<file path="config.mk">
export PLATFORM = ihp-sg13g2
export DESIGN_NAME = quad_encoder_counter
export DESIGN_NICKNAME = d
export VERILOG_FILES = /design/src/rtl/quad_enc_pkg.sv /design/src/rtl/quad_debounce.sv /design/src/rtl/quad_encoder_counter.sv
export SDC_FILE = /design/constraint.sdc
export NUM_CORES = 1
export LEC_CHECK = 0
export BUFFER_PORTS_ARGS = -buffer_cell sg13g2_buf_2
export CAP_MARGIN = 15
export CELL_PAD_IN_SITES_DETAIL_PLACEMENT = 0
export CELL_PAD_IN_SITES_GLOBAL_PLACEMENT = 1
export CORE_MARGIN = 24
export CORE_UTILIZATION = 45
export DETAILED_ROUTE_END_ITERATION = 16
export PLACE_DENSITY_LB_ADDON = 0.3
export SETUP_SLACK_MARGIN = 0.4
export SLEW_MARGIN = 5
export SYNTH_ARGS = -nofsm -noshare
export SYNTH_HDL_FRONTEND = slang
export SYNTH_SLANG_ARGS = --single-unit
export TNS_END_PERCENT = 30
</file>
<file path="constraint.sdc">
create_clock -name clk -period 2.8 [get_ports clk]
set_clock_uncertainty 0.15 [all_clocks]
set_input_delay 0.42 -clock clk [delete_from_list [all_inputs] [get_ports clk]]
set_output_delay 0.42 -clock clk [all_outputs]
set_load 0.02 [all_outputs]
</file>
<file path="src/rtl/quad_enc_pkg.sv">
// Shared encodings for the quadrature encoder counter: resolution select,
// FSM states and the {A,B} phase constants.
package quad_enc_pkg;
  localparam logic [1:0] RES_1X = 2'b00;
  localparam logic [1:0] RES_2X = 2'b01;
  localparam logic [1:0] RES_4X = 2'b10;

  typedef enum logic {
    ST_INIT = 1'b0,
    ST_RUN  = 1'b1
  } state_t;

  localparam logic [1:0] AB_00 = 2'b00;
  localparam logic [1:0] AB_10 = 2'b10;
  localparam logic [1:0] AB_11 = 2'b11;
  localparam logic [1:0] AB_01 = 2'b01;
endpackage

</file>
<file path="src/rtl/quad_debounce.sv">
// One encoder channel: flop-chain synchroniser followed by a stability filter.
// While i_init is high the filter follows the synchronised input directly.
module quad_debounce #(
  parameter int SYNC_STAGES     = 2,
  parameter int DEBOUNCE_CYCLES = 4
) (
  input  logic clk,
  input  logic reset,
  input  logic i_init,
  input  logic i_raw,
  output logic o_synced,
  output logic o_filtered
);
  localparam int CW = (DEBOUNCE_CYCLES > 1) ? $clog2(DEBOUNCE_CYCLES) : 1;
  localparam logic [CW-1:0] CNT_LAST = CW'(DEBOUNCE_CYCLES - 1);

  logic [SYNC_STAGES-1:0] r_sync;
  logic [CW-1:0]          r_cnt;
  logic                   r_filt;
  logic                   w_synced;

  assign w_synced   = r_sync[SYNC_STAGES-1];
  assign o_synced   = w_synced;
  assign o_filtered = r_filt;

  always_ff @(posedge clk) begin
    if (reset) begin
      r_sync <= '0;
      r_cnt  <= '0;
      r_filt <= 1'b0;
    end else begin
      r_sync <= {r_sync[SYNC_STAGES-2:0], i_raw};
      if (i_init) begin
        r_filt <= w_synced;
        r_cnt  <= '0;
      end else if (w_synced == r_filt) begin
        r_cnt <= '0;
      end else if (r_cnt == CNT_LAST) begin
        r_filt <= w_synced;
        r_cnt  <= '0;
      end else begin
        r_cnt <= r_cnt + CW'(1);
      end
    end
  end
endmodule

</file>
<file path="src/rtl/quad_encoder_counter.sv">
// Bounded quadrature position counter with 1x/2x/4x decode, saturate or wrap,
// parallel load, step/direction outputs and sticky illegal-transition flag.
module quad_encoder_counter
  import quad_enc_pkg::*;
#(
  parameter int WIDTH           = 8,
  parameter int STEP            = 1,
  parameter int MIN_VAL         = 0,
  parameter int MAX_VAL         = (2**WIDTH) - 1,
  parameter int SYNC_STAGES     = 2,
  parameter int DEBOUNCE_CYCLES = 4
) (
  input  logic             clk,
  input  logic             reset,
  input  logic             a,
  input  logic             b,
  input  logic [1:0]       res_sel,
  input  logic             mode_wrap,
  input  logic             load,
  input  logic [WIDTH-1:0] load_value,
  input  logic             error_clr,
  output logic [WIDTH-1:0] value,
  output logic             dir,
  output logic             step_pulse,
  output logic             error
);
  localparam int EW = WIDTH + 1;
  localparam int IW = $clog2(SYNC_STAGES + 1);
  localparam logic [WIDTH:0] E_MIN  = EW'(MIN_VAL);
  localparam logic [WIDTH:0] E_MAX  = EW'(MAX_VAL);
  localparam logic [WIDTH:0] E_STEP = EW'(STEP);
  localparam logic [WIDTH:0] E_ONE  = EW'(1);
  localparam logic [IW-1:0]  INIT_LAST = IW'(SYNC_STAGES);

  state_t         r_state;
  logic [IW-1:0]  r_init_cnt;
  logic [1:0]     r_prev;
  logic           w_init, w_run;
  logic           w_sync_a, w_sync_b, w_filt_a, w_filt_b;
  logic [1:0]     w_ab, w_synced, w_diff;
  logic           w_up_tr, w_dn_tr, w_a_chg, w_illegal;
  logic           w_up, w_dn;
  logic [WIDTH:0] w_cur, w_sum, w_next, w_ld, w_ld_clamp;

  assign w_init = (r_state == ST_INIT);
  assign w_run  = (r_state == ST_RUN);

  quad_debounce #(.SYNC_STAGES(SYNC_STAGES), .DEBOUNCE_CYCLES(DEBOUNCE_CYCLES)) u_deb_a (
    .clk(clk), .reset(reset), .i_init(w_init), .i_raw(a),
    .o_synced(w_sync_a), .o_filtered(w_filt_a)
  );
  quad_debounce #(.SYNC_STAGES(SYNC_STAGES), .DEBOUNCE_CYCLES(DEBOUNCE_CYCLES)) u_deb_b (
    .clk(clk), .reset(reset), .i_init(w_init), .i_raw(b),
    .o_synced(w_sync_b), .o_filtered(w_filt_b)
  );

  assign w_ab      = {w_filt_a, w_filt_b};
  assign w_synced  = {w_sync_a, w_sync_b};
  assign w_diff    = r_prev ^ w_ab;
  assign w_a_chg   = (w_diff == 2'b10);
  assign w_illegal = w_run && (w_diff == 2'b11);
  assign w_up_tr   = ({r_prev, w_ab} == {AB_00, AB_10}) || ({r_prev, w_ab} == {AB_10, AB_11}) ||
                     ({r_prev, w_ab} == {AB_11, AB_01}) || ({r_prev, w_ab} == {AB_01, AB_00});
  assign w_dn_tr   = ({r_prev, w_ab} == {AB_00, AB_01}) || ({r_prev, w_ab} == {AB_01, AB_11}) ||
                     ({r_prev, w_ab} == {AB_11, AB_10}) || ({r_prev, w_ab} == {AB_10, AB_00});

  always_comb begin
    w_up = 1'b0;
    w_dn = 1'b0;
    case (res_sel)
      RES_1X: begin
        w_up = ({r_prev, w_ab} == {AB_00, AB_10});
        w_dn = ({r_prev, w_ab} == {AB_10, AB_00});
      end
      RES_2X: begin
        w_up = w_up_tr && w_a_chg;
        w_dn = w_dn_tr && w_a_chg;
      end
      default: begin
        w_up = w_up_tr;
        w_dn = w_dn_tr;
      end
    endcase
    w_up = w_up && w_run;
    w_dn = w_dn && w_run;
  end

  // All bound arithmetic is one bit wider so value+STEP cannot overflow.
  always_comb begin
    w_cur  = {1'b0, value};
    w_sum  = w_cur + E_STEP;
    w_next = w_cur;
    if (w_up) begin
      if (w_sum > E_MAX) w_next = mode_wrap ? (E_MIN + (w_sum - E_MAX - E_ONE)) : E_MAX;
      else               w_next = w_sum;
    end else if (w_dn) begin
      if (w_cur < (E_MIN + E_STEP))
        w_next = mode_wrap ? (E_MAX - (E_MIN + E_STEP - w_cur - E_ONE)) : E_MIN;
      else
        w_next = w_cur - E_STEP;
    end
    w_ld       = {1'b0, load_value};
    w_ld_clamp = w_ld;
    if (w_ld < E_MIN)      w_ld_clamp = E_MIN;
    else if (w_ld > E_MAX) w_ld_clamp = E_MAX;
  end

  always_ff @(posedge clk) begin
    if (reset) begin
      r_state    <= ST_INIT;
      r_init_cnt <= '0;
      r_prev     <= 2'b00;
      value      <= E_MIN[WIDTH-1:0];
      dir        <= 1'b0;
      step_pulse <= 1'b0;
      error      <= 1'b0;
    end else begin
      step_pulse <= 1'b0;
      if (w_init) begin
        // prev takes the same value filtered is loading, so RUN starts with no phantom transition.
        r_prev <= w_synced;
        if (r_init_cnt == INIT_LAST) r_state <= ST_RUN;
        else                         r_init_cnt <= r_init_cnt + IW'(1);
      end else begin
        r_prev <= w_ab;
      end
      if (load) begin
        value <= w_ld_clamp[WIDTH-1:0];
      end else if ((w_up || w_dn) && (w_next != w_cur)) begin
        value      <= w_next[WIDTH-1:0];
        dir        <= w_up;
        step_pulse <= 1'b1;
      end
      if (w_illegal)      error <= 1'b1;
      else if (error_clr) error <= 1'b0;
    end
  end
endmodule

</file>
==> results of run 1 <==
-- where the power goes --
group | internal [uW] | switching, uW | total, uW
combinational | 63.6 | 81.2 | 145
clock | 68.3 | 82.8 | 151
sequential | 543 | 21.5 | 565
-- worst max-delay path, stage by stage, from the launching register on --
cell      delay [ns]
dfrbpq_1        0.22
buf_1           0.14
o21ai_1         0.07
mux2_1          0.14
o21ai_1         0.33
a21oi_1         0.15
a22oi_1         0.23
and4_1          0.20
a21o_1          0.11
-- final timing paths --
check,slack (ns),end,cells past startpoint,from
worst min-delay path,0.11,u_deb_b.r_sync[1],1,u_deb_b.r_sync[0]
worst min register to register,0.11,u_deb_b.r_sync[1],1,u_deb_b.r_sync[0]
worst max register to register,0.94,value[6],8,r_prev[1]
worst max-delay path,0.94,value[6],8,r_prev[1]
-- cells in the final DEF, fill, tap and decap left out --
master | Yosys | routed
nor2_1 | 24 | 24
a221oi_1 | 3 | 3
nor3_1 | 4 | 4
buf_1 | 7 | 14
xor2_1 | 4 | 4
or2_1 | 3 | 3
or3_1 | 3 | 3
nand2b_2 | 1 | 1
and4_2 | 2 | 2
nand2b_1 | 9 | 9
and4_1 | 1 | 1
and3_1 | 2 | 2
a22oi_1 | 4 | 4
nand2_1 | 15 | 15
buf_2 | 5 | 27
nor2b_1 | 6 | 6
xnor2_1 | 5 | 5
nand3b_1 | 8 | 8
dfrbpq_1 | 26 | 26
buf_4 | 1 | 5
and2_1 | 8 | 8
a21o_1 | 4 | 4
or4_1 | 4 | 4
tiehi | 1 | 26
mux2_1 | 5 | 5
inv_1 | 7 | 9
a21oi_1 | 17 | 17
o21ai_1 | 17 | 17
nand3_1 | 11 | 11
nand4_1 | 2 | 2
nor4_1 | 1 | 1
-- registers in the layout, summed over array words and instances (netlist names), 2 cells and up --
signal	count
r_init_cnt	2
r_prev	2
u_deb_a.r_cnt	2
u_deb_a.r_sync	2
u_deb_b.r_cnt	2
u_deb_b.r_sync	2
value	8
-- metrics by stage --
step,setup slack (ns),hold WS (ns),utilization,instances,instance area (um^2)
5_1_grt,0.7582,0.1195,0.5417,270,3571
6_report,0.9442,0.1103,0.5417,270,3571
3_3_place_gp,0.8819,0.09680,0.5290,263,3487
2_1_floorplan,1.186,0.09636,-,237,3299
3_5_place_dp,0.8021,0.1004,0.5290,263,3487
4_1_cts,0.9487,0.1139,0.5417,270,3571
-- logic make-up after synthesis --
family	after synthesis	synth area share
AOI/OAI and AO/OA	45	0.1431
xor gates and xnor gates	9	0.04191
buffers and inverters	22	0.06287
DFF	26	0.4086
muxes	5	0.02911
other	1	0.002328
and+or+nand+nor	104	0.3120
-- final cells by class --
cell class | instances | area, um^2 | share of cell area
Multi-Input combinational cell | 163 | 1640 | 0.4594
Sequential cell | 26 | 1274 | 0.3567
Timing Repair Buffer | 41 | 346.6 | 0.09705
Tie cell | 26 | 188.7 | 0.05285
Clock buffer | 5 | 72.58 | 0.02033
Inverter | 7 | 38.10 | 0.01067
Clock inverter | 2 | 10.89 | 0.003049
-- cells in the mapped netlist --
cell,n
a21o_1,4
a21oi_1,17
a221oi_1,3
a22oi_1,4
and2_1,8
and3_1,2
and4_1,1
and4_2,2
buf_1,7
buf_2,5
buf_4,1
buf_8,2
dfrbpq_1,26
inv_1,7
mux2_1,5
nand2_1,15
nand2b_1,9
nand2b_2,1
nand3_1,11
nand3b_1,8
nand4_1,2
nor2_1,24
nor2b_1,6
nor3_1,4
nor4_1,1
o21ai_1,17
or2_1,3
or3_1,3
or4_1,4
tiehi,1
xnor2_1,5
xor2_1,4
-- layer usage --
metal,vias to the layer above,wire length [um],GRT usage,part of all wire
Metal5,-,0,0,0
Metal1,841,-,-,-
Metal2,647,2883,0.1012,0.52
Metal4,0,38,0,0.0068
Metal3,6,2643,0.07833,0.47
==> results.toml, run 1 <==
[placement]
gp_congestion = 0.4936
port_buffers = 27
place_hpwl_mm = 4.466

[drt]
totalWireLength_mm = 5.565
drt-wirelength-per-cell_um = 20.61
drt_iter0_drc = 52
drtPass1Iterations = 4
final_antenna_net_count = 0
vias = 1494
drcViolationCount = 0
vias_per_cell = 5.533

[cts]
numClockSinks = 26
ctsResizeCount = 0
tritoncts = "built"
cts_root_buf = "buf_4"
cts_setup_buffers = 0
clk_latency_ns = 0.20
cts_buffers = 5
postCtsHoldBufs = 0
clockBufferDepth = 2
htree_levels = 2
clkTransAtPathRegs_ns = 0.05

[floorplan]
start_util = 0.4729
core_area_um2 = 6592
n_tap_cell = 0
die_width_um = 131.2
io_pins = 28
num_rows = 21
die_area_um2 = 17220
die_h_um = 131.2

[timing]
fmaxAchievable_mhz = 538.9
setup_tns_ns = 0
slew_violations = 0
final.period_utilization = 0.6628
setup_viol = 0
hold_viol = 0
tightestPinTransition_ns = 0.3900
fanout_violations = 0
relSlewSlack = 0.8445
period_minus_slack_ns = 1.856
rsz0062_at_grt = "no"

[yosys]
ys_seq_area_frac = 0.4086
yosysTopAreaCell = "dfrbpq_1"
synthCells = 212
synth_area_leaders = "dfrbpq_1 (41%), nor2_1 (5.6%), a21oi_1 (4.9%)"
syn_area_um2 = 3117
synth.avg_cell_area_um2 = 14.70
yosysUniqueCellTypes = 32
synth_seq_cells = 26
yosys_warnings = 1
netlist.area_leader.share = 0.4086

[power]
power.density_nw_per_um2 = 241.0
totalPowerFinal_uw = 860.6
vdd_drop_max_uv = 1326
total_leakage_power_uw = 0.1995

[global_routing]
antenna_found_initial = 0
grt_start_max_net_pins = 9
grt_pass1_wl_mm = 8.985
grt_pass1_vias = 1544
grtUsageTotal = 0.04431
grt_overflow = 0

[finish]
drive_gt1_frac = 0.1296
antennaDiodeCount = 0
fillers = 398
nNetsFinal = 287
synthToLayoutAreaGrowth_pct = 14.55

[worst_setup_path]
cp-start-kind = "register"
cp.required_ns = 2.73
endpoint_kind = "register"
worstPathMaxFanout = 8
worstSetupPathType = "reg -> reg"
crit_arrival_ns = 1.79

[hold_path]
hold_class = "reg -> reg"

[status]
status = "finished clean"

[flow_run]
max_cap_violations = 0
Note: power is estimated with default switching activity, not from simulation.
==> run 2: changes to the inputs <==
--- a/config.mk
+++ b/config.mk
@@ -5,12 +5,13 @@
 export SDC_FILE = /design/constraint.sdc
 export NUM_CORES = 1
 export LEC_CHECK = 0
+export ABC_AREA = 1
 export BUFFER_PORTS_ARGS = -buffer_cell sg13g2_buf_2
 export CAP_MARGIN = 15
 export CELL_PAD_IN_SITES_DETAIL_PLACEMENT = 0
 export CELL_PAD_IN_SITES_GLOBAL_PLACEMENT = 1
 export CORE_MARGIN = 24
-export CORE_UTILIZATION = 45
+export CORE_UTILIZATION = 44
 export DETAILED_ROUTE_END_ITERATION = 16
 export PLACE_DENSITY_LB_ADDON = 0.3
 export SETUP_SLACK_MARGIN = 0.4
==> constraint.sdc (replaced) <==
create_clock -name clk -period 1.8 [get_ports clk]
set_clock_uncertainty 0.15 [all_clocks]
set_input_delay 0.27 -clock clk [delete_from_list [all_inputs] [get_ports clk]]
set_output_delay 0.27 -clock clk [all_outputs]
set_load 0.02 [all_outputs]
==> run 2 against run 1 <==
Fmax increased by 25%. Final cell count increased by 12%. Count of clock-buffer cells in the layout unchanged. Clock power increased by 56%. Sequential power increased by 52%. Sequential cell count unchanged. Critical path depth increased by 4.
==> results.toml, run 2 <==
[global_routing]
grt_start_max_net_pins = 8
antenna_found_initial = 0
grtUsageTotal = 0.04749
grt_pass1_wl_mm = 8.690
grt_pass1_vias = 1506
grt_overflow = 0

[worst_setup_path]
worstSetupPathType = "reg -> reg"
cp-start-kind = "register"
path_common_cell = "nand2_2"
slowest_stage = "dfrbpq_2"
rrSetupSlack_ns = 0.32
worstPathMaxFanout = 4
endpoint_kind = "register"
cp.required_ns = 1.74
crit_family = "simple AND/OR/NAND/NOR gates"
slowest_delay_ns = 0.21
crit_path_cell_trace = "nor3_2 -> nand2_2 -> nor2_2 -> nand3_1 -> buf_1 -> nand3_1 -> nand3_1 -> nand2_2 -> nand2_2 -> nand2_2 -> nand2b_2 -> nor2b_2"
cp_num_buf_inv = 1
crit_arrival_ns = 1.42

[yosys]
synth_area_leaders = "dfrbpq_1 (45%), nand2_1 (7.4%), a21oi_1 (7.0%)"
yosysTopAreaCell = "dfrbpq_1"
yosysMostFrequentCell = "nand2_1"
synth_seq_cells = 26
netlist.area_leader.share = 0.4466
ys_seq_area_frac = 0.4466
synthCells = 203
yosysUniqueCellTypes = 26
synth.avg_cell_area_um2 = 14.05
syn_area_um2 = 2852
yosys_warnings = 1
synth_common_cells = "nand2_1 (29), dfrbpq_1 (26), a21oi_1 (22), inv_1 (18), nor2_1 (18)"
synth_top_flop_cell = "dfrbpq_1"

[hold_path]
hold_class = "in -> reg"

[floorplan]
n_tap_cell = 0
io_pins = 28
die_area_um2 = 16520
start_util = 0.4707
die_width_um = 128.5
num_rows = 20
core_area_um2 = 6060
die_h_um = 128.5

[timing]
setup_tns_ns = 0
final.period_utilization = 0.8237
fanout_violations = 0
setup_viol = 0
hold_viol = 0
rsz0062_at_grt = "yes"
period_minus_slack_ns = 1.483
tightestPinTransition_ns = 0.1653
relSlewSlack = 0.9341
slew_violations = 0
fmaxAchievable_mhz = 674.4

[power]
swShare = 0.2060
vdd_drop_max_uv = 3393
power.density_nw_per_um2 = 355.2
p_int_uw = 1041
power_frac_comb = 0.165
p_seq_frac = 0.655
switchingPower_uw = 270.0
clockPowerShare = 0.180
total_leakage_power_uw = 0.1608

[drt]
drcViolationCount = 0
drt-wirelength-per-cell_um = 17.79
totalWireLength_mm = 5.373
drt_iter0_drc = 42
final_antenna_net_count = 0
vias_per_cell = 4.954
vias = 1496
drtPass1Iterations = 4

[cts]
postCtsHoldBufs = 0
htree_levels = 2
clockBufferDepth = 2
tritoncts = "built"
numClockSinks = 26
clk_latency_ns = 0.20
cts_root_buf = "buf_4"
cts_buffers = 5
clkTransAtPathRegs_ns = 0.05

[finish]
mostFrequentLayoutCells = "buf_1 (42), buf_2 (29), nand2_1 (27)"
nNetsFinal = 319
instances_no_fill = 302
drive_gt1_frac = 0.2417
top_register = "value"
largest_reg_flops = 8
antennaDiodeCount = 0
layout_commonest_cell = "buf_1"
synthToLayoutAreaGrowth_pct = 29.39

[placement]
port_buffers = 27
gp_congestion = 0.4711
place_inst = 256
place_hpwl_mm = 3.851

[flow_run]
max_cap_violations = 0

[status]
status = "finished clean"
run 2: cell types whose count changed after synthesis, moves of 5 or more:
cell	previous run	this run
a21oi_1	17	22
and2_1	8	1
inv_1	7	18
mux2_1	5	0
nand2_1	15	29
nand2_2	0	12
nand2b_1	9	1
nor2_1	24	18
nor2_2	0	6
run 2: kinds of logic after synthesis:
family	Yosys count	share of synthesized area
simple gates	105	0.3321
compound gates	37	0.1202
flops	26	0.4466
buf+inv	25	0.05280
xor+xnor	9	0.04580
other cells	1	0.002545
run 2: worst register-to-register path, delay by kind of cell, from the launching register on:
kind                   cells  stage delay (ns)
DFF                        1             0.21
buffers and inverters      1             0.11
and+or+nand+nor           11             0.89
run 2: worst paths after layout:
path                     startpoint                 to  cells past startpoint
setup / recovery           value[1]                dir                     12
setup reg to reg           value[1]                dir                     12
hold reg to reg   u_deb_b.r_sync[0]  u_deb_b.r_sync[1]                      1
hold / removal                    a  u_deb_a.r_sync[0]                      2
run 2: repair_timing:
action	4_1_cts	5_1_grt
setup buffers	36	3
resized for setup	10	2
endpoints found under the setup margin	10	10
pin swaps	11	6
run 2: power by group through the flow:
| stage | Clock (uW) | Combinational [uW] | Sequential (uW) |
|---|---|---|---|
| after global placement | 0 | 175 | 869 |
| final | 236 | 216 | 858 |
| after global routing | 269 | 244 | 862 |
| after CTS | 247 | 209 | 857 |
| after floorplan | 0 | 129 | 870 |
| after detailed placement | 0 | 176 | 870 |
run 2: per-layer routing:
layer	up-vias	track usage	wire length [um]	part of all wire
Metal1	852	-	-	-
Metal2	625	0.1112	2705	0.50
Metal3	19	0.08196	2538	0.47
Metal4	0	0	129	0.024
Metal5	-	0	0	0
run 2: cell type report:
type                            instances  area (um^2)
Clock buffer                            5        72.58
Clock inverter                          2        10.89
Fill cell                             353         2370
Inverter                               21        121.6
Multi-Input combinational cell        151         1442
Sequential cell                        26         1286
Tie cell                               26        188.7
Timing Repair Buffer                   71        567.9
run 2: through the flow:
stage	util	hold WS [ns]	total power, uW	instance area, um^2	setup WS, ns
floorplan	-	0.09404	998.2	3037	0.4294
global placement	0.5425	0.09953	1044	3288	0.2760
detailed placement	0.5425	0.09919	1046	3288	0.2652
CTS	0.6045	0.06184	1314	3663	0.3813
global route	0.6090	0.05233	1374	3690	0.2232
finish	0.6090	0.07071	1311	3690	0.3173
==> run 3: changes to the inputs <==
--- a/config.mk
+++ b/config.mk
@@ -5,13 +5,13 @@
 export SDC_FILE = /design/constraint.sdc
 export NUM_CORES = 1
 export LEC_CHECK = 0
-export ABC_AREA = 1
+export ABC_AREA = 0
 export BUFFER_PORTS_ARGS = -buffer_cell sg13g2_buf_2
 export CAP_MARGIN = 15
 export CELL_PAD_IN_SITES_DETAIL_PLACEMENT = 0
 export CELL_PAD_IN_SITES_GLOBAL_PLACEMENT = 1
 export CORE_MARGIN = 24
-export CORE_UTILIZATION = 44
+export CORE_UTILIZATION = 45
 export DETAILED_ROUTE_END_ITERATION = 16
 export PLACE_DENSITY_LB_ADDON = 0.3
 export SETUP_SLACK_MARGIN = 0.4
==> constraint.sdc (replaced) <==
create_clock -name clk -period 1.5 [get_ports clk]
set_clock_uncertainty 0.15 [all_clocks]
set_input_delay 0.225 -clock clk [delete_from_list [all_inputs] [get_ports clk]]
set_output_delay 0.225 -clock clk [all_outputs]
set_load 0.02 [all_outputs]
==> run 3 against run 2 <==
The run now ends with negative setup slack unresolved. Critical endpoint is now value[6]. Total power grew 28%. First-iteration DRC count is 40% higher. Largest cell class unchanged. Worst setup slack got worse by 0.34 ns. Sequential cell count did not move. Via count increased by 7.5%. Non-clock buffer count is 18 higher. Count of clock-buffer cells in the layout grew 1.
==> results.toml, run 3 (synthesis gave the netlist of run 1 again) <==
[status]
status = "finished with violations"
violations = "negative setup slack"

[cts]
clockBufferDepth = 2
htree_levels = 2
cts_root_buf = "buf_4"
postCtsHoldBufs = 0
clk_latency_ns = 0.20
cts_buffers = 5
numClockSinks = 26
clkTransAtPathRegs_ns = 0.05
tritoncts = "built"

[floorplan]
start_util = 0.4729
io_pins = 28
die_area_um2 = 17220
num_rows = 21
n_tap_cell = 0
core_area_um2 = 6592
die_h_um = 131.2
die_width_um = 131.2

[finish]
drive_gt1_frac = 0.1975
multi_input_area_um2 = 1662
mostFrequentLayoutCells = "buf_1 (47), buf_2 (39), tiehi (26)"
top_register = "value"
largest_reg_flops = 8
layout_commonest_cell = "buf_1"
synthToLayoutAreaGrowth_pct = 29.51
fillers = 396
fin_util = 0.6124
nNetsFinal = 335
antennaDiodeCount = 0
seq_area_um2 = 1285

[drt]
totalWireLength_mm = 5.803
final_antenna_net_count = 0
drtPass1Iterations = 4
vias_per_cell = 5.041
drcViolationCount = 0
vias = 1608
drt-wirelength-per-cell_um = 18.19
drt_iter0_drc = 59

[worst_setup_path]
worstPathMaxFanout = 5
r2r-start = "r_prev[1]"
worst_r2r_endpoint = "value[6]"
reg2reg_depth = 9
cp.required_ns = 1.43
crit_arrival_ns = 1.46
endpoint_kind = "register"
worstSetupPathType = "reg -> reg"
cp-start-kind = "register"
rrSetupSlack_ns = -0.02

[timing]
tightestPinTransition_ns = 0.2017
fanout_violations = 0
relSlewSlack = 0.9196
setup_viol = 4
rsz0062_at_grt = "yes"
final.period_utilization = 1.014
period_minus_slack_ns = 1.521
fmaxAchievable_mhz = 657.4
slew_violations = 0
hold_viol = 0
setup_ws_ns = -0.02118

[hold_path]
hold-path-endpoint = "u_deb_a.r_sync[0]"
hold_path_depth = 2
hold_class = "in -> reg"
worstHoldStart = "a"

[flow_run]
max_cap_violations = 0

[placement]
dp_slack_ns = -0.06878
place_hpwl_mm = 4.676
port_buffers = 27
gp_congestion = 0.4936

[global_routing]
grtUsageTotal = 0.04743
grt_start_max_net_pins = 9
grt_pass1_wl_mm = 9.597
metal2_usage = 0.1099
busiest_layer = "Metal2"
use_metal3 = 0.08260
grt_pass1_vias = 1715
metal4_usage = 0
grt_overflow = 0
antenna_found_initial = 0

[power]
vdd_drop_max_uv = 7069
totalPowerFinal_uw = 1671
power.density_nw_per_um2 = 414.0
total_leakage_power_uw = 0.1730
run 3: cell count changes in the layout (fill, tap and decap cells not counted), moves of 6 or more:
cell and delta:
and2_1 +6, buf_2 +10, inv_1 -10, nand2b_1 +8
nand2_1 -12, nand2_2 -14
run 3: layout make-up:
type	count	area share
flip-flops and latches	26	0.3182
multi-input cells	163	0.4117
repair buffers	89	0.1915
clock inverters	2	0.002697
inverters	7	0.009438
tie cells	26	0.04674
clock buffers	6	0.01978
run 3: timing repair:
item,in CTS,in global routing
gates resized for setup,13,8
setup buffers,10,1
pin swaps,15,10
endpoints found under the setup margin,12,19
gates cloned,0,0
run 3: worst max-delay path by stage:
stage	from	end	cells after the start
final	r_prev[1]	value[6]	9
after global routing	r_prev[1]	value[6]	9
after CTS	r_prev[1]	value[6]	9
after detailed placement	res_sel[1]	value[2]	10
after global placement	res_sel[0]	value[6]	10
after floorplan	value[0]	value[1]	7
run 3: stage by stage:
step                      setup TNS, ns  instances  instance area [um^2]  hold slack [ns]
after floorplan                       0        237                  3306          0.09636
after global placement          -0.2330        300                  3774          0.09803
after detailed placement        -0.4312        300                  3774           0.1042
after CTS                             0        318                  3984          0.02120
after global routing            -0.8700        319                  4037         0.009875
final                          -0.05506        319                  4037          0.02947
run 3: critical path: stages, from the launching register on:
cell and delay (ns):
dfrbpq_2 0.22, buf_2 0.09, nand2b_1 0.07, o21ai_1 0.09, a22oi_1 0.17, buf_2 0.15, nor3_1 0.05, a221oi_1 0.15
and4_1 0.18, a21o_1 0.10
run 3: report_power, final:
group / total, uW / internal (uW) / switching, uW
combinational: 332 / 160 / 172
sequential: 1040 / 1020 / 28.6
clock: 295 / 135 / 159
run 3: layer usage:
layer	routed length [um]	part of all wire	vias to the layer above
Metal1	-	-	938
Metal2	3077	0.53	666
Metal3	2706	0.47	4
Metal4	19	0.0033	0
Metal5	0	0	-
